===== src/rtl/cmac_lbus_pkg.sv =====
// Shared LBUS types, widths and tkeep helpers for the CMAC TX adapter.
package cmac_lbus_pkg;
  localparam int SEG_W     = 128;
  localparam int SEG_BYTES = 16;
  localparam int MTY_W     = 4;
  localparam int AXIS_W    = 512;
  localparam int KEEP_W    = AXIS_W / 8;

  typedef enum logic {
    ST_IDLE   = 1'b0,
    ST_IN_PKT = 1'b1
  } tx_state_e;

  typedef struct packed {
    logic [SEG_W-1:0] data;
    logic             ena;
    logic             sop;
    logic             eop;
    logic             err;
    logic [MTY_W-1:0] mty;
  } lbus_seg_t;

  // Empty-byte count of one segment; an all-zero keep reports 15 (one junk byte sent).
  function automatic logic [MTY_W-1:0] keep_to_mty(input logic [SEG_BYTES-1:0] keep);
    logic [MTY_W:0] pc;
    pc = '0;
    for (int i = 0; i < SEG_BYTES; i++) pc = pc + {{MTY_W{1'b0}}, keep[i]};
    if (pc == '0) return MTY_W'(SEG_BYTES - 1);
    return MTY_W'((MTY_W+1)'(SEG_BYTES) - pc);
  endfunction

  // True when the set bits of keep form one run starting at bit 0 (zero keep counts as contiguous).
  function automatic logic keep_contig(input logic [KEEP_W-1:0] keep);
    return ((keep & (keep + KEEP_W'(1))) == '0);
  endfunction
endpackage


===== src/rtl/cmac_lbus_tx_adapter_if.sv =====
// 512-bit AXI4-Stream bundle feeding the LBUS TX adapter.
interface cmac_lbus_tx_adapter_if;
  import cmac_lbus_pkg::*;
  logic [AXIS_W-1:0] tdata;
  logic [KEEP_W-1:0] tkeep;
  logic              tvalid;
  logic              tlast;
  logic              tready;

  modport master (output tdata, tkeep, tvalid, tlast, input tready);
  modport slave  (input tdata, tkeep, tvalid, tlast, output tready);
endinterface


===== src/rtl/cmac_lbus_seg_map.sv =====
// One LBUS segment: byte-reverse AXIS bytes into LBUS order, derive enable and empty count.
module cmac_lbus_seg_map
  import cmac_lbus_pkg::*;
(
  input  logic [SEG_W-1:0]     seg_data_i,
  input  logic [SEG_BYTES-1:0] seg_keep_i,
  output logic [SEG_W-1:0]     lbus_data_o,
  output logic                 ena_o,
  output logic [MTY_W-1:0]     mty_o
);
  // Segment byte 0 goes to the top byte lane of the LBUS word.
  always_comb begin
    lbus_data_o = '0;
    for (int j = 0; j < SEG_BYTES; j++) lbus_data_o[SEG_W-1-8*j -: 8] = seg_data_i[8*j +: 8];
  end

  assign ena_o = |seg_keep_i;
  assign mty_o = keep_to_mty(seg_keep_i);
endmodule


===== src/rtl/cmac_lbus_tx_adapter.sv =====
// AXIS 512b -> CMAC TX LBUS (4 x 128b) with one registered stage, packet framing and error tagging.
module cmac_lbus_tx_adapter
  import cmac_lbus_pkg::*;
#(
  parameter int SEG_CNT = 4,
  parameter int CNT_W   = 32
) (
  input  logic                 cmac_tx_clk,
  input  logic                 cmac_rst,
  input  logic                 tx_enable,
  cmac_lbus_tx_adapter_if.slave s_axis,
  input  logic                 tx_rdyout,
  input  logic                 tx_ovfout,
  input  logic                 tx_unfout,
  output logic [SEG_W-1:0]     tx_datain0, tx_datain1, tx_datain2, tx_datain3,
  output logic                 tx_enain0, tx_enain1, tx_enain2, tx_enain3,
  output logic                 tx_sopin0, tx_sopin1, tx_sopin2, tx_sopin3,
  output logic                 tx_eopin0, tx_eopin1, tx_eopin2, tx_eopin3,
  output logic                 tx_errin0, tx_errin1, tx_errin2, tx_errin3,
  output logic [MTY_W-1:0]     tx_mtyin0, tx_mtyin1, tx_mtyin2, tx_mtyin3,
  output logic [CNT_W-1:0]     pkt_cnt,
  output logic [CNT_W-1:0]     err_cnt,
  output logic                 ovf_sticky,
  output logic                 unf_sticky
);
  localparam int SEL_W = $clog2(SEG_CNT);

  tx_state_e          state_q, state_d;
  logic               rdy_q, pkt_err_q, ovf_q, unf_q;
  logic [CNT_W-1:0]   pkt_cnt_q, err_cnt_q;
  lbus_seg_t          seg_q [SEG_CNT];
  lbus_seg_t          seg_d [SEG_CNT];
  logic               tready, accept, beat_err, zero_last;
  logic [SEG_W-1:0]   map_data [SEG_CNT];
  logic [MTY_W-1:0]   map_mty  [SEG_CNT];
  logic [SEG_CNT-1:0] map_ena, ena_eff;
  logic [SEL_W-1:0]   eop_seg;

  for (genvar g = 0; g < SEG_CNT; g++) begin : g_seg
    cmac_lbus_seg_map u_seg_map (
      .seg_data_i (s_axis.tdata[g*SEG_W +: SEG_W]),
      .seg_keep_i (s_axis.tkeep[g*SEG_BYTES +: SEG_BYTES]),
      .lbus_data_o(map_data[g]),
      .ena_o      (map_ena[g]),
      .mty_o      (map_mty[g])
    );
  end

  // New packets wait for tx_enable; an open packet only waits for CMAC ready.
  assign tready        = rdy_q & (tx_enable | (state_q == ST_IN_PKT));
  assign accept        = s_axis.tvalid & tready;
  assign s_axis.tready = tready;

  // Next packet state from accepted beats.
  always_comb begin
    state_d = state_q;
    if (accept) state_d = s_axis.tlast ? ST_IDLE : ST_IN_PKT;
  end

  // Build the four LBUS segments of the current beat; fields stay zero on disabled segments.
  always_comb begin
    zero_last = s_axis.tlast && (s_axis.tkeep == '0);
    beat_err  = !keep_contig(s_axis.tkeep) || (!s_axis.tlast && (s_axis.tkeep != '1)) || zero_last;
    ena_eff   = map_ena;
    if (zero_last) ena_eff[0] = 1'b1;
    eop_seg = '0;
    for (int k = 0; k < SEG_CNT; k++) if (ena_eff[k]) eop_seg = SEL_W'(k);
    for (int k = 0; k < SEG_CNT; k++) begin
      seg_d[k] = '0;
      if (ena_eff[k]) begin
        seg_d[k].data = map_data[k];
        seg_d[k].ena  = 1'b1;
        seg_d[k].sop  = (k == 0) && (state_q == ST_IDLE);
        if (s_axis.tlast && (eop_seg == SEL_W'(k))) begin
          seg_d[k].eop = 1'b1;
          seg_d[k].err = pkt_err_q | beat_err;
          seg_d[k].mty = map_mty[k];
        end
      end
    end
  end

  // ---- stage boundary: accepted beat -> LBUS output register ----
  // Output register: an accepted beat appears on LBUS the next cycle, otherwise idle zeros.
  always_ff @(posedge cmac_tx_clk or posedge cmac_rst) begin
    if (cmac_rst) begin
      for (int k = 0; k < SEG_CNT; k++) seg_q[k] <= '0;
    end else begin
      for (int k = 0; k < SEG_CNT; k++) seg_q[k] <= accept ? seg_d[k] : '0;
    end
  end

  // Control state: FSM, ready pipe, packet error latch, counters and sticky CMAC flags.
  always_ff @(posedge cmac_tx_clk or posedge cmac_rst) begin
    if (cmac_rst) begin
      state_q   <= ST_IDLE;
      rdy_q     <= 1'b0;
      pkt_err_q <= 1'b0;
      pkt_cnt_q <= '0;
      err_cnt_q <= '0;
      ovf_q     <= 1'b0;
      unf_q     <= 1'b0;
    end else begin
      state_q <= state_d;
      rdy_q   <= tx_rdyout;
      ovf_q   <= ovf_q | tx_ovfout;
      unf_q   <= unf_q | tx_unfout;
      if (accept) begin
        if (s_axis.tlast) begin
          pkt_err_q <= 1'b0;
          pkt_cnt_q <= pkt_cnt_q + CNT_W'(1);
          if (pkt_err_q | beat_err) err_cnt_q <= err_cnt_q + CNT_W'(1);
        end else if (beat_err) begin
          pkt_err_q <= 1'b1;
        end
      end
    end
  end

  assign tx_datain0 = seg_q[0].data;  assign tx_datain1 = seg_q[1].data;
  assign tx_datain2 = seg_q[2].data;  assign tx_datain3 = seg_q[3].data;
  assign tx_enain0  = seg_q[0].ena;   assign tx_enain1  = seg_q[1].ena;
  assign tx_enain2  = seg_q[2].ena;   assign tx_enain3  = seg_q[3].ena;
  assign tx_sopin0  = seg_q[0].sop;   assign tx_sopin1  = seg_q[1].sop;
  assign tx_sopin2  = seg_q[2].sop;   assign tx_sopin3  = seg_q[3].sop;
  assign tx_eopin0  = seg_q[0].eop;   assign tx_eopin1  = seg_q[1].eop;
  assign tx_eopin2  = seg_q[2].eop;   assign tx_eopin3  = seg_q[3].eop;
  assign tx_errin0  = seg_q[0].err;   assign tx_errin1  = seg_q[1].err;
  assign tx_errin2  = seg_q[2].err;   assign tx_errin3  = seg_q[3].err;
  assign tx_mtyin0  = seg_q[0].mty;   assign tx_mtyin1  = seg_q[1].mty;
  assign tx_mtyin2  = seg_q[2].mty;   assign tx_mtyin3  = seg_q[3].mty;
  assign pkt_cnt    = pkt_cnt_q;
  assign err_cnt    = err_cnt_q;
  assign ovf_sticky = ovf_q;
  assign unf_sticky = unf_q;
endmodule


===== src/flat_wrapper.sv =====
// flat-port wrapper written by rule: the top's interface ports become plain ports
module cmac_lbus_tx_adapter_flat import cmac_lbus_pkg::*;
#(
  parameter int SEG_CNT = 4,
  parameter int CNT_W   = 32
)
  (cmac_tx_clk, cmac_rst, tx_enable, tx_rdyout, tx_ovfout, tx_unfout, tx_datain0, tx_datain1, tx_datain2, tx_datain3, tx_enain0, tx_enain1, tx_enain2, tx_enain3, tx_sopin0, tx_sopin1, tx_sopin2, tx_sopin3, tx_eopin0, tx_eopin1, tx_eopin2, tx_eopin3, tx_errin0, tx_errin1, tx_errin2, tx_errin3, tx_mtyin0, tx_mtyin1, tx_mtyin2, tx_mtyin3, pkt_cnt, err_cnt, ovf_sticky, unf_sticky, s_axis_tdata, s_axis_tkeep, s_axis_tvalid, s_axis_tlast, s_axis_tready);
  cmac_lbus_tx_adapter_if s_axis_i ();
  input  logic cmac_tx_clk;
  input  logic cmac_rst;
  input  logic tx_enable;
  input  logic tx_rdyout;
  input  logic tx_ovfout;
  input  logic tx_unfout;
  output logic [SEG_W-1:0] tx_datain0;
  output logic [SEG_W-1:0] tx_datain1;
  output logic [SEG_W-1:0] tx_datain2;
  output logic [SEG_W-1:0] tx_datain3;
  output logic tx_enain0;
  output logic tx_enain1;
  output logic tx_enain2;
  output logic tx_enain3;
  output logic tx_sopin0;
  output logic tx_sopin1;
  output logic tx_sopin2;
  output logic tx_sopin3;
  output logic tx_eopin0;
  output logic tx_eopin1;
  output logic tx_eopin2;
  output logic tx_eopin3;
  output logic tx_errin0;
  output logic tx_errin1;
  output logic tx_errin2;
  output logic tx_errin3;
  output logic [MTY_W-1:0] tx_mtyin0;
  output logic [MTY_W-1:0] tx_mtyin1;
  output logic [MTY_W-1:0] tx_mtyin2;
  output logic [MTY_W-1:0] tx_mtyin3;
  output logic [CNT_W-1:0] pkt_cnt;
  output logic [CNT_W-1:0] err_cnt;
  output logic ovf_sticky;
  output logic unf_sticky;
  input wire logic [$bits(s_axis_i.tdata)-1:0] s_axis_tdata;
  input wire logic [$bits(s_axis_i.tkeep)-1:0] s_axis_tkeep;
  input wire logic [$bits(s_axis_i.tvalid)-1:0] s_axis_tvalid;
  input wire logic [$bits(s_axis_i.tlast)-1:0] s_axis_tlast;
  output wire logic [$bits(s_axis_i.tready)-1:0] s_axis_tready;
  assign s_axis_i.tdata = s_axis_tdata;
  assign s_axis_i.tkeep = s_axis_tkeep;
  assign s_axis_i.tvalid = s_axis_tvalid;
  assign s_axis_i.tlast = s_axis_tlast;
  assign s_axis_tready = s_axis_i.tready;
  cmac_lbus_tx_adapter #(.SEG_CNT(SEG_CNT), .CNT_W(CNT_W)) u_core (.cmac_tx_clk(cmac_tx_clk), .cmac_rst(cmac_rst), .tx_enable(tx_enable), .s_axis(s_axis_i), .tx_rdyout(tx_rdyout), .tx_ovfout(tx_ovfout), .tx_unfout(tx_unfout), .tx_datain0(tx_datain0), .tx_datain1(tx_datain1), .tx_datain2(tx_datain2), .tx_datain3(tx_datain3), .tx_enain0(tx_enain0), .tx_enain1(tx_enain1), .tx_enain2(tx_enain2), .tx_enain3(tx_enain3), .tx_sopin0(tx_sopin0), .tx_sopin1(tx_sopin1), .tx_sopin2(tx_sopin2), .tx_sopin3(tx_sopin3), .tx_eopin0(tx_eopin0), .tx_eopin1(tx_eopin1), .tx_eopin2(tx_eopin2), .tx_eopin3(tx_eopin3), .tx_errin0(tx_errin0), .tx_errin1(tx_errin1), .tx_errin2(tx_errin2), .tx_errin3(tx_errin3), .tx_mtyin0(tx_mtyin0), .tx_mtyin1(tx_mtyin1), .tx_mtyin2(tx_mtyin2), .tx_mtyin3(tx_mtyin3), .pkt_cnt(pkt_cnt), .err_cnt(err_cnt), .ovf_sticky(ovf_sticky), .unf_sticky(unf_sticky));
endmodule

===== config.mk =====
export PLATFORM = ihp-sg13g2
export DESIGN_NAME = cmac_lbus_tx_adapter_flat
export DESIGN_NICKNAME = d
export VERILOG_FILES = /design/src/rtl/cmac_lbus_pkg.sv /design/src/rtl/cmac_lbus_tx_adapter_if.sv /design/src/rtl/cmac_lbus_seg_map.sv /design/src/rtl/cmac_lbus_tx_adapter.sv /design/src/flat_wrapper.sv
export SDC_FILE = /design/constraint.sdc
export NUM_CORES = 1
export LEC_CHECK = 0
export BUFFER_PORTS_ARGS = -buffer_cell sg13g2_buf_4
export CAP_MARGIN = 20
export CORE_AREA = 20 20 387 390
export CTS_CLUSTER_DIAMETER = 30
export DETAILED_ROUTE_END_ITERATION = 10
export DIE_AREA = 0 0 407 410
export GPL_TIMING_DRIVEN = 0
export HOLD_SLACK_MARGIN = 0.02
export PLACE_DENSITY = 0.69
export SLEW_MARGIN = 30
export SYNTH_ARGS = -nofsm -noshare
export SYNTH_HDL_FRONTEND = slang
export SYNTH_SLANG_ARGS = --single-unit

===== constraint.sdc =====
create_clock -name cmac_tx_clk -period 27.3 [get_ports cmac_tx_clk]
set_input_delay 5.46 -clock cmac_tx_clk [delete_from_list [all_inputs] [get_ports cmac_tx_clk]]
set_output_delay 5.46 -clock cmac_tx_clk [all_outputs]
set_load 0.005 [all_outputs]

==> results.sh, run 1 <==
export IMPL_route_antenna_remaining_nets=0
export IMPL_fmax_ghz=0.0883
export IMPL_vias=20600
export IMPL_final_hold_violations=0
export IMPL_synth_sequential_area_ratio_pct=69.2
export IMPL_synth_warning_count=1
export IMPL_netlist_area_um2=43200
export IMPL_top_level_ports=1195
export IMPL_clock_latency_ns=0.43
export IMPL_post_synth_num_cell_types=37
export IMPL_timing_critical_path_from_type="input pin"
export IMPL_worst_hold_startpoint="u_core.state_q"
export IMPL_n_antenna_cell=0
export IMPL_timing_max_slew_rel_slack_pct=83.1
export IMPL_vdd_ir_drop_max_mv=0.791
export IMPL_ff2ff_path_depth=14
export IMPL_die_w_um=407
export IMPL_multi_input_area_um2=11900
export IMPL_synth_top_cells_by_count="dfrbpq_1 (610), and2_1 (538), buf_1 (111)"
export IMPL_timing_rr_end="u_core.pkt_cnt[31]"
export IMPL_dieHeight_um=410
export IMPL_max_cap_violations=0
export IMPL_worstSetupEndpointType="primary output"
export IMPL_critical_path_startpoint="tx_enable"
export IMPL_sum_of_net_half_perimeters_after_detailed_placement_um=146000
export IMPL_vias_per_cell=5.61
export IMPL_io_buffers=1142
export IMPL_postRouteWirelength_um=173000
export IMPL_pins_over_their_fanout_limit=1
export IMPL_core_area_um2=134000
export IMPL_metal3_usage_pct=20.8
export IMPL_hold_path_end="u_core.tx_sopin0"
export IMPL_setup_total_negative_slack_ns=0
export IMPL_synth_top_cell_area_share_pct=69.2
export IMPL_register_cell_area_after_layout_um2=29900
export IMPL_power_density_nw_per_um2=45.0
export IMPL_setup_violations_final=0
export IMPL_htreeDepth=5
export IMPL_critical_path_max_fanout=3
export IMPL_clock_transition_time_at_the_flip_flop_clock_pins_of_the_worst_setup_and_hold_paths_ns=0.02
export IMPL_synth_most_common_cell="dfrbpq_1"
export IMPL_clkSinkCount=610
export IMPL_post_drt_wl_per_cell_um=47.2
export IMPL_clock_skew_ns=0.0531
export IMPL_cts_inserted_buffers=218
export IMPL_drtIter0Drc=1288
export IMPL_nFillCells=6774
export IMPL_drc_violations=0
export IMPL_postSynthAreaPerCell_um2=21.8
export IMPL_post_cts_hold_buffer_count=0
export IMPL_p_leak_uw=4.71
export IMPL_min_delay_path_depth=1
export IMPL_grt_util_all_layers_pct=13.0
export IMPL_overflow=0
export IMPL_run_status="finished with violations"
export IMPL_first_pass_iteration_count_of_the_detailed_router=4
export IMPL_metal2_track_demand_over_resource_pct=31.0
export IMPL_tap_cell_count=0
export IMPL_floorplan_rows=97
export IMPL_netlist_instances=1985
export IMPL_finalCriticalPeriod_ns=11.33
export IMPL_cts_tree="built"
export IMPL_metal4_layer_usage_reported_by_global_route_pct=1.23
export IMPL_tightest_slew_ns=0.425
export IMPL_synth_largest_area_cell="dfrbpq_1"
export IMPL_cts_post_setup_buffers_inserted=0
export IMPL_synthToLayoutAreaGrowth_pct=68.4
export IMPL_synth_seq_cells=610
export IMPL_synth_ff_type="dfrbpq_1"
export IMPL_die_area_um2=167000
export IMPL_final_core_util_pct=54.1
export IMPL_setup_reg_to_reg_worst_slack_ns=24.80
export IMPL_hp_class="flop to flop"
export IMPL_floorplan_initialDensity_pct=32.1
export IMPL_finalWeightedCongestion=0.696
export IMPL_cp_arrival_ns=5.87
export IMPL_ys_top_cells_by_area="dfrbpq_1 (69%), and2_1 (11%), xnor2_1 (3.4%)"
export IMPL_unrepaired_setup_endpoints_after_global_routing="no"
export IMPL_critical_path_reg2reg_startpoint="u_core.state_q"
export IMPL_finalMaxSlewViolations=0
export IMPL_grt_busiest_layer="Metal2"
export IMPL_antenna_found_initial=2
export IMPL_min_period_over_period_pct=41.5
export IMPL_path_class="input pin to primary output"
export IMPL_required_ns=21.84
export IMPL_vias_in_the_first_global_route=20700
export IMPL_nets=4122
export IMPL_hold_worst_slack_ns=0.263
export IMPL_cts_resized_gates=0
export IMPL_layout_drive_gt1_share_pct=40.5
export IMPL_grt_start_max_net_pins=17
export IMPL_grt_first_pass_wirelength_um=224000
export IMPL_cts_path_max_buffers=4
export IMPL_clock_root_buffer_master="buf_16"
export IMPL_failed_checks="fanout limit"
## routing by layer
metal	vias up	wire length, um
Metal4	28	7050
Metal2	9829	87600
Metal5	-	1010
Metal1	10100	-
Metal3	568	77300
## cell families after synthesis
logic type                after synthesis  synth area share, %
AOI/OAI and AO/OA                     127                 2.99
xor gates and xnor gates              148                 4.97
buffers and inverters                 187                 3.38
DFF                                   610                 69.2
muxes                                  11                0.479
other                                   1               0.0168
and+or+nand+nor                       901                 19.0
## cell type report
type	count	area share, %
Buffer	142	1.67
Clock buffer	255	15.1
Multi-Input combinational cell	1187	16.3
Tie cell	3	0.0299
Timing Repair Buffer	1331	24.7
Inverter	45	0.337
Clock inverter	92	0.838
Sequential cell	610	41.1
## flip-flops by register name, summed over array words and instances (netlist names), 4 cells and up
register,flops
u_core.tx_mtyin0,4
u_core.tx_mtyin2,4
u_core.tx_datain2,128
u_core.tx_mtyin3,4
u_core.tx_datain0,128
u_core.err_cnt,32
u_core.tx_datain3,128
u_core.tx_datain1,128
u_core.tx_mtyin1,4
u_core.pkt_cnt,32
## metrics by stage
stage	instances	setup slack (ns)	power [uW]	area (um^2)
after floorplan	1987	11.40	1430	43200
after global placement	3129	6.65	1580	59800
after detailed placement	3318	15.96	1530	61200
after CTS	3665	15.96	3270	72700
after global routing	3665	15.94	3340	72700
final	3665	15.97	3270	72700
## power breakdown
part | internal, uW | switching, uW
logic | 134 | 122
clock network | 1290 | 443
registers | 1260 | 12.7
## cells in the final DEF, fill, tap and decap left out, types with 19 or more instances in the layout
cell / netlist / routed
nor4_1: 26 / 26
and2_1: 538 / 538
buf_16: 0 / 227
xor2_1: 46 / 46
inv_1: 45 / 93
nand2_1: 71 / 71
buf_1: 111 / 300
nor2_1: 71 / 71
buf_4: 5 / 1147
dfrbpq_1: 610 / 610
nor2b_1: 27 / 27
nand3_1: 41 / 41
nand4_1: 27 / 27
nor3_1: 25 / 25
o21ai_1: 48 / 48
a21oi_1: 42 / 42
buf_2: 19 / 19
xnor2_1: 102 / 102
buf_8: 7 / 35
inv_2: 0 / 36
## critical path: stages
cell,delay [ns]
buf_4,0.06
o21ai_1,0.17
inv_1,0.08
buf_4,0.10
## worst max path at each step
stage                          endpoint  depth (start not counted)  slack (ns)
floorplan             u_core.err_cnt[0]                          1       11.40
CTS                       s_axis_tready                          4       15.96
global route              s_axis_tready                          4       15.94
global placement    u_core.tx_mtyin1[1]                          2        6.65
detailed placement        s_axis_tready                          4       15.96
finish                    s_axis_tready                          4       15.97
(Power assumes the default switching activity.)
==> run 2, diff against run 1 <==
--- a/config.mk
+++ b/config.mk
@@ -7,10 +7,10 @@
 export LEC_CHECK = 0
 export BUFFER_PORTS_ARGS = -buffer_cell sg13g2_buf_4
 export CAP_MARGIN = 20
-export CORE_AREA = 20 20 387 390
+export CORE_AREA = 20 20 390 393
 export CTS_CLUSTER_DIAMETER = 30
 export DETAILED_ROUTE_END_ITERATION = 10
-export DIE_AREA = 0 0 407 410
+export DIE_AREA = 0 0 410 413
 export GPL_TIMING_DRIVEN = 0
 export HOLD_SLACK_MARGIN = 0.02
 export PLACE_DENSITY = 0.69
==> constraint.sdc (replaced) <==
create_clock -name cmac_tx_clk -period 11.3 [get_ports cmac_tx_clk]
set_input_delay 2.26 -clock cmac_tx_clk [delete_from_list [all_inputs] [get_ports cmac_tx_clk]]
set_output_delay 2.26 -clock cmac_tx_clk [all_outputs]
set_load 0.005 [all_outputs]
==> results.sh, run 2 (same netlist as run 1, synthesis figures left out) <==
export IMPL_crit_slowest_cell="o21ai_1"
export IMPL_sequential_group_share_of_total_power_pct=37.5
export IMPL_die_w_um=410
export IMPL_grt_util_all_layers_pct=12.5
export IMPL_vias_in_the_first_global_route=20800
export IMPL_dpl_instance_area_um2=61200
export IMPL_vias=20700
export IMPL_worst_path_dominant_cell_family="buffers and inverters"
export IMPL_clock_latency_ns=0.43
export IMPL_path_class="input pin to primary output"
export IMPL_cts_inserted_buffers=224
export IMPL_core_area_um2=136000
export IMPL_hp_class="flop to flop"
export IMPL_floorplan_rows=97
export IMPL_synthToLayoutAreaGrowth_pct=70.4
export IMPL_critical_path_startpoint="tx_enable"
export IMPL_layout_setup_ws_ns=6.24
export IMPL_worstSetupEndpointType="primary output"
export IMPL_unrepaired_setup_endpoints_after_global_routing="no"
export IMPL_critical_path_reg2reg_startpoint="u_core.state_q"
export IMPL_post_cts_hold_buffer_count=0
export IMPL_final_core_util_pct=54.3
export IMPL_overflow=0
export IMPL_tap_cell_count=0
export IMPL_tightest_slew_ns=0.443
export IMPL_fmax_ghz=0.197
export IMPL_layout_drive_gt1_share_pct=40.9
export IMPL_clock_root_buffer_master="buf_16"
export IMPL_worst_hold_startpoint="u_core.state_q"
export IMPL_pins_over_their_fanout_limit=1
export IMPL_layout_cells_most_common_list="buf_4 (1147), dfrbpq_1 (610), and2_1 (538)"
export IMPL_die_area_um2=169000
export IMPL_top_level_ports=1195
export IMPL_wl_metal4_um=4800
export IMPL_power_density_nw_per_um2=111
export IMPL_wl_metal2_um=88900
export IMPL_clkSinkCount=610
export IMPL_cp_num_buf_inv=3
export IMPL_timing_critical_path_from_type="input pin"
export IMPL_route_antenna_remaining_nets=0
export IMPL_crit_path_max_incr_delay_ns=0.27
export IMPL_floorplan_initialDensity_pct=31.9
export IMPL_max_cap_violations=0
export IMPL_power_share_clock_pct=55.0
export IMPL_first_pass_iteration_count_of_the_detailed_router=4
export IMPL_postRouteWirelength_um=170000
export IMPL_fin_area_um2=73600
export IMPL_nets=4126
export IMPL_nFillCells=6759
export IMPL_min_period_over_period_pct=44.8
export IMPL_final_hold_violations=0
export IMPL_dp_slack_ns=6.15
export IMPL_finalCriticalPeriod_ns=5.06
export IMPL_dieHeight_um=413
export IMPL_cellInternalPower_uw=6740
export IMPL_power_switching_share_pct=17.7
export IMPL_cts_tree="built"
export IMPL_htreeDepth=5
export IMPL_critical_path_max_fanout=3
export IMPL_io_buffers=1142
export IMPL_antenna_found_initial=4
export IMPL_finalMaxSlewViolations=0
export IMPL_cp_arrival_ns=2.80
export IMPL_routed_wl_metal3_um=76000
export IMPL_failed_checks="fanout limit"
export IMPL_cts_post_setup_buffers_inserted=0
export IMPL_p_leak_uw=4.75
export IMPL_setup_violations_final=0
export IMPL_drtIter0Drc=1269
export IMPL_finalWeightedCongestion=0.639
export IMPL_run_status="finished with violations"
export IMPL_net_switching_power_uw=1450
export IMPL_layout_cells_most_common="buf_4"
export IMPL_clock_transition_time_at_the_flip_flop_clock_pins_of_the_worst_setup_and_hold_paths_ns=0.02
export IMPL_hold_worst_slack_ns=0.270
export IMPL_cts_resized_gates=0
export IMPL_cts_path_max_buffers=4
export IMPL_setup_total_negative_slack_ns=0
export IMPL_crit_path_frequent_cell="buf_4"
export IMPL_path_cells="buf_4, o21ai_1, inv_1, buf_4"
export IMPL_grt_start_max_net_pins=17
export IMPL_timing_max_slew_rel_slack_pct=82.3
export IMPL_post_drt_wl_per_cell_um=46.2
export IMPL_vdd_ir_drop_max_mv=3.03
export IMPL_grt_first_pass_wirelength_um=221000
export IMPL_sum_of_net_half_perimeters_after_detailed_placement_um=143000
export IMPL_vias_per_cell=5.63
export IMPL_required_ns=9.04
export IMPL_clock_skew_ns=0.0410
export IMPL_drc_violations=0
export IMPL_comb_power_share_pct=7.5
run 2: cell types whose count changed in the layout (fill, tap and decap cells not counted):
cell	delta
buf_16	+19
buf_8	+1
inv_2	-3
inv_4	+3
inv_1	-4
antennanp	+2
buf_1	-2
run 2: layer usage:
metal | up-vias | global-route usage (%) | part of all wire (%)
Metal2 | 10000 | 30.5 | 52
Metal3 | 523 | 20.0 | 45
Metal1 | 10200 | - | -
Metal4 | 28 | 0.460 | 2.8
Metal5 | - | 0.0504 | 0.25
run 2: per-stage QoR:
step / instances / power [uW]
finish: 3681 / 8190
global route: 3681 / 8360
CTS: 3679 / 8190
detailed placement: 3316 / 3700
global placement: 3129 / 3740
floorplan: 1987 / 3400
run 2: path summary, 6_finish.rpt:
path                                    endpoint  cells past startpoint  slack [ns]
max reg2reg                u_core.tx_datain0[37]                     13        8.77
min in group asynchronous    u_core.tx_mtyin3[2]                      3        2.34
min                             u_core.tx_sopin0                      1        0.27
max in group asynchronous  u_core.tx_datain1[79]                      8        7.78
min reg2reg                     u_core.tx_sopin0                      1        0.27
max                                s_axis_tready                      4        6.24
run 2: layout make-up:
cell class                      count  area (um^2)  share of cell area, %
Sequential cell                   610        29900                   40.6
Timing Repair Buffer             1329        17900                   24.4
Multi-Input combinational cell   1187        11900                   16.1
Clock buffer                      275        11800                   16.1
Buffer                            142         1220                   1.65
Clock inverter                     88          597                  0.811
Inverter                           45          247                  0.335
Tie cell                            3         21.8                 0.0296
Antenna cell                        2         10.9                 0.0148
run 2: power groups by stage:
stage	combinational [uW]	sequential, uW	clock, uW
after floorplan	271	3130	0
final	616	3070	4500
after global routing	665	3080	4610
after global placement	583	3160	0
after detailed placement	612	3090	0
after CTS	617	3070	4500
==> run 3, diff against run 2 <==
--- a/config.mk
+++ b/config.mk
@@ -7,13 +7,13 @@
 export LEC_CHECK = 0
 export BUFFER_PORTS_ARGS = -buffer_cell sg13g2_buf_4
 export CAP_MARGIN = 20
-export CORE_AREA = 20 20 390 393
+export CORE_AREA = 20 20 389 392
 export CTS_CLUSTER_DIAMETER = 30
 export DETAILED_ROUTE_END_ITERATION = 10
-export DIE_AREA = 0 0 410 413
+export DIE_AREA = 0 0 409 412
 export GPL_TIMING_DRIVEN = 0
 export HOLD_SLACK_MARGIN = 0.02
-export PLACE_DENSITY = 0.69
+export PLACE_DENSITY = 0.71
 export SLEW_MARGIN = 30
 export SYNTH_ARGS = -nofsm -noshare
 export SYNTH_HDL_FRONTEND = slang
==> constraint.sdc (replaced) <==
create_clock -name cmac_tx_clk -period 4.2 [get_ports cmac_tx_clk]
set_input_delay 0.84 -clock cmac_tx_clk [delete_from_list [all_inputs] [get_ports cmac_tx_clk]]
set_output_delay 0.84 -clock cmac_tx_clk [all_outputs]
set_load 0.005 [all_outputs]
==> results.sh, run 3 (same netlist as run 1, synthesis figures left out) <==
export IMPL_clock_root_buffer_master="buf_16"
export IMPL_cts_tree="built"
export IMPL_required_ns=4.47
export IMPL_io_buffers=1142
export IMPL_finalCriticalPeriod_ns=3.22
export IMPL_clock_transition_time_at_the_flip_flop_clock_pins_of_the_worst_setup_and_hold_paths_ns=0.02
export IMPL_finalWeightedCongestion=0.637
export IMPL_post_cts_hold_buffer_count=0
export IMPL_layout_drive_gt1_share_pct=40.9
export IMPL_crit_cells=14
export IMPL_max_cap_violations=0
export IMPL_power_density_nw_per_um2=295
export IMPL_vdd_ir_drop_max_mv=6.86
export IMPL_first_pass_iteration_count_of_the_detailed_router=4
export IMPL_dieHeight_um=412
export IMPL_sum_of_net_half_perimeters_after_detailed_placement_um=144000
export IMPL_die_w_um=409
export IMPL_wl_metal2_um=88000
export IMPL_grt_util_all_layers_pct=12.8
export IMPL_synthToLayoutAreaGrowth_pct=69.1
export IMPL_hold_worst_slack_ns=0.264
export IMPL_critical_path_reg2reg_startpoint="u_core.state_q"
export IMPL_fmax_ghz=0.310
export IMPL_clock_skew_ns=0.0332
export IMPL_pins_over_their_fanout_limit=1
export IMPL_nets=4119
export IMPL_post_drt_wl_per_cell_um=47.2
export IMPL_register_cell_area_after_layout_um2=29900
export IMPL_timing_critical_path_from_type="input pin"
export IMPL_floorplan_rows=97
export IMPL_vias_per_cell=5.73
export IMPL_tap_cell_count=0
export IMPL_path_class="input pin to flop"
export IMPL_setup_violations_final=0
export IMPL_die_area_um2=169000
export IMPL_vias_in_the_first_global_route=20800
export IMPL_path_cells="buf_2, nor4_1, nand4_1, nor4_2, nand3_1, and3_1, a21oi_1, and4_1, nand4_1, buf_1, buf_2, buf_1, nor3_1, xor2_1"
export IMPL_critical_path_startpoint="s_axis_tkeep[52]"
export IMPL_cts_resized_gates=0
export IMPL_min_period_over_period_pct=76.8
export IMPL_timing_max_slew_rel_slack_pct=82.4
export IMPL_hp_class="flop to flop"
export IMPL_setup_reg_to_reg_worst_slack_ns=1.68
export IMPL_cts_post_setup_buffers_inserted=0
export IMPL_ff2ff_path_depth=14
export IMPL_layout_cells_most_common_list="buf_4 (1147), dfrbpq_1 (610), and2_1 (538)"
export IMPL_cts_inserted_buffers=219
export IMPL_core_area_um2=135000
export IMPL_p_leak_uw=4.75
export IMPL_tightest_slew_ns=0.441
export IMPL_report_power_total_uw=21600
export IMPL_htreeDepth=5
export IMPL_layout_cells_most_common="buf_4"
export IMPL_clkSinkCount=610
export IMPL_cts_path_max_buffers=4
export IMPL_cp_num_buf_inv=4
export IMPL_setup_total_negative_slack_ns=0
export IMPL_antenna_found_initial=4
export IMPL_overflow=0
export IMPL_nFillCells=6760
export IMPL_final_hold_violations=0
export IMPL_wl_metal4_um=7400
export IMPL_floorplan_initialDensity_pct=32.0
export IMPL_route_antenna_remaining_nets=0
export IMPL_unrepaired_setup_endpoints_after_global_routing="no"
export IMPL_timing_rr_end="u_core.pkt_cnt[31]"
export IMPL_vias=21000
export IMPL_clock_latency_ns=0.42
export IMPL_grt_first_pass_wirelength_um=225000
export IMPL_worst_path_dominant_cell_family="simple AND/OR/NAND/NOR gates"
export IMPL_routed_wl_metal3_um=77400
export IMPL_cp_arrival_ns=3.49
export IMPL_top_level_ports=1195
export IMPL_run_status="finished with violations"
export IMPL_multi_input_area_um2=11900
export IMPL_drtIter0Drc=1168
export IMPL_crit_path_max_incr_delay_ns=0.44
export IMPL_worstSetupEndpointType="flop"
export IMPL_grt_start_max_net_pins=17
export IMPL_critical_path_max_fanout=8
export IMPL_timing_endpoint_of_the_critical_path="u_core.err_cnt[25]"
export IMPL_layout_setup_ws_ns=0.976
export IMPL_postRouteWirelength_um=173000
export IMPL_failed_checks="fanout limit"
export IMPL_drc_violations=0
export IMPL_dp_slack_ns=0.472
export IMPL_finalMaxSlewViolations=0
export IMPL_crit_slowest_cell="nand4_1"
==> run 3: cell types whose count changed in the layout (fill, tap and decap cells not counted) <==
| cell | before | now |
|---|---|---|
| antennanp | 2 | 7 |
| buf_1 | 298 | 296 |
| buf_16 | 246 | 236 |
| buf_8 | 36 | 31 |
| inv_1 | 89 | 81 |
| inv_2 | 33 | 36 |
| inv_4 | 11 | 14 |
==> run 3: metrics by stage <==
step	util [%]	instance area [um^2]	instances
6_report	54.0	73100	3667
5_1_grt	54.0	73000	3660
4_1_cts	54.0	73000	3660
3_5_place_dp	45.2	61100	3314
3_3_place_gp	44.2	59800	3129
2_1_floorplan	-	43200	1987
==> run 3: layout make-up <==
class / count / share of cell area [%]
Sequential cell: 610 / 40.9
Timing Repair Buffer: 1327 / 24.5
Multi-Input combinational cell: 1187 / 16.2
Clock buffer: 260 / 15.4
Buffer: 142 / 1.66
Clock inverter: 86 / 0.827
Inverter: 45 / 0.343
Antenna cell: 7 / 0.0522
Tie cell: 3 / 0.0298
==> run 3: worst min path at each step <==
| stage | from | end | slack (ns) | depth (start not counted) |
|---|---|---|---|---|
| 3_5_place_dp | u_core.state_q | u_core.tx_sopin0 | 0.26 | 1 |
| 3_3_place_gp | u_core.state_q | u_core.tx_sopin0 | 0.26 | 1 |
| 5_1_grt | u_core.state_q | u_core.tx_sopin0 | 0.27 | 1 |
| 4_1_cts | u_core.state_q | u_core.tx_sopin0 | 0.26 | 1 |
| 6_report | u_core.state_q | u_core.tx_sopin0 | 0.26 | 1 |
| 2_1_floorplan | u_core.state_q | u_core.tx_sopin0 | 0.24 | 1 |
==> run 3: per-layer routing <==
| metal | GRT usage (%) | part of all wire [%] |
|---|---|---|
| Metal5 | 0.0506 | 0.18 |
| Metal4 | 1.07 | 4.3 |
| Metal3 | 20.5 | 45 |
| Metal2 | 30.7 | 51 |
==> run 3: where the power goes <==
part           internal [uW]  switching [uW]
Combinational            873             792
Sequential              8190            80.8
Clock                   8650            2960
Total                  17700            3840
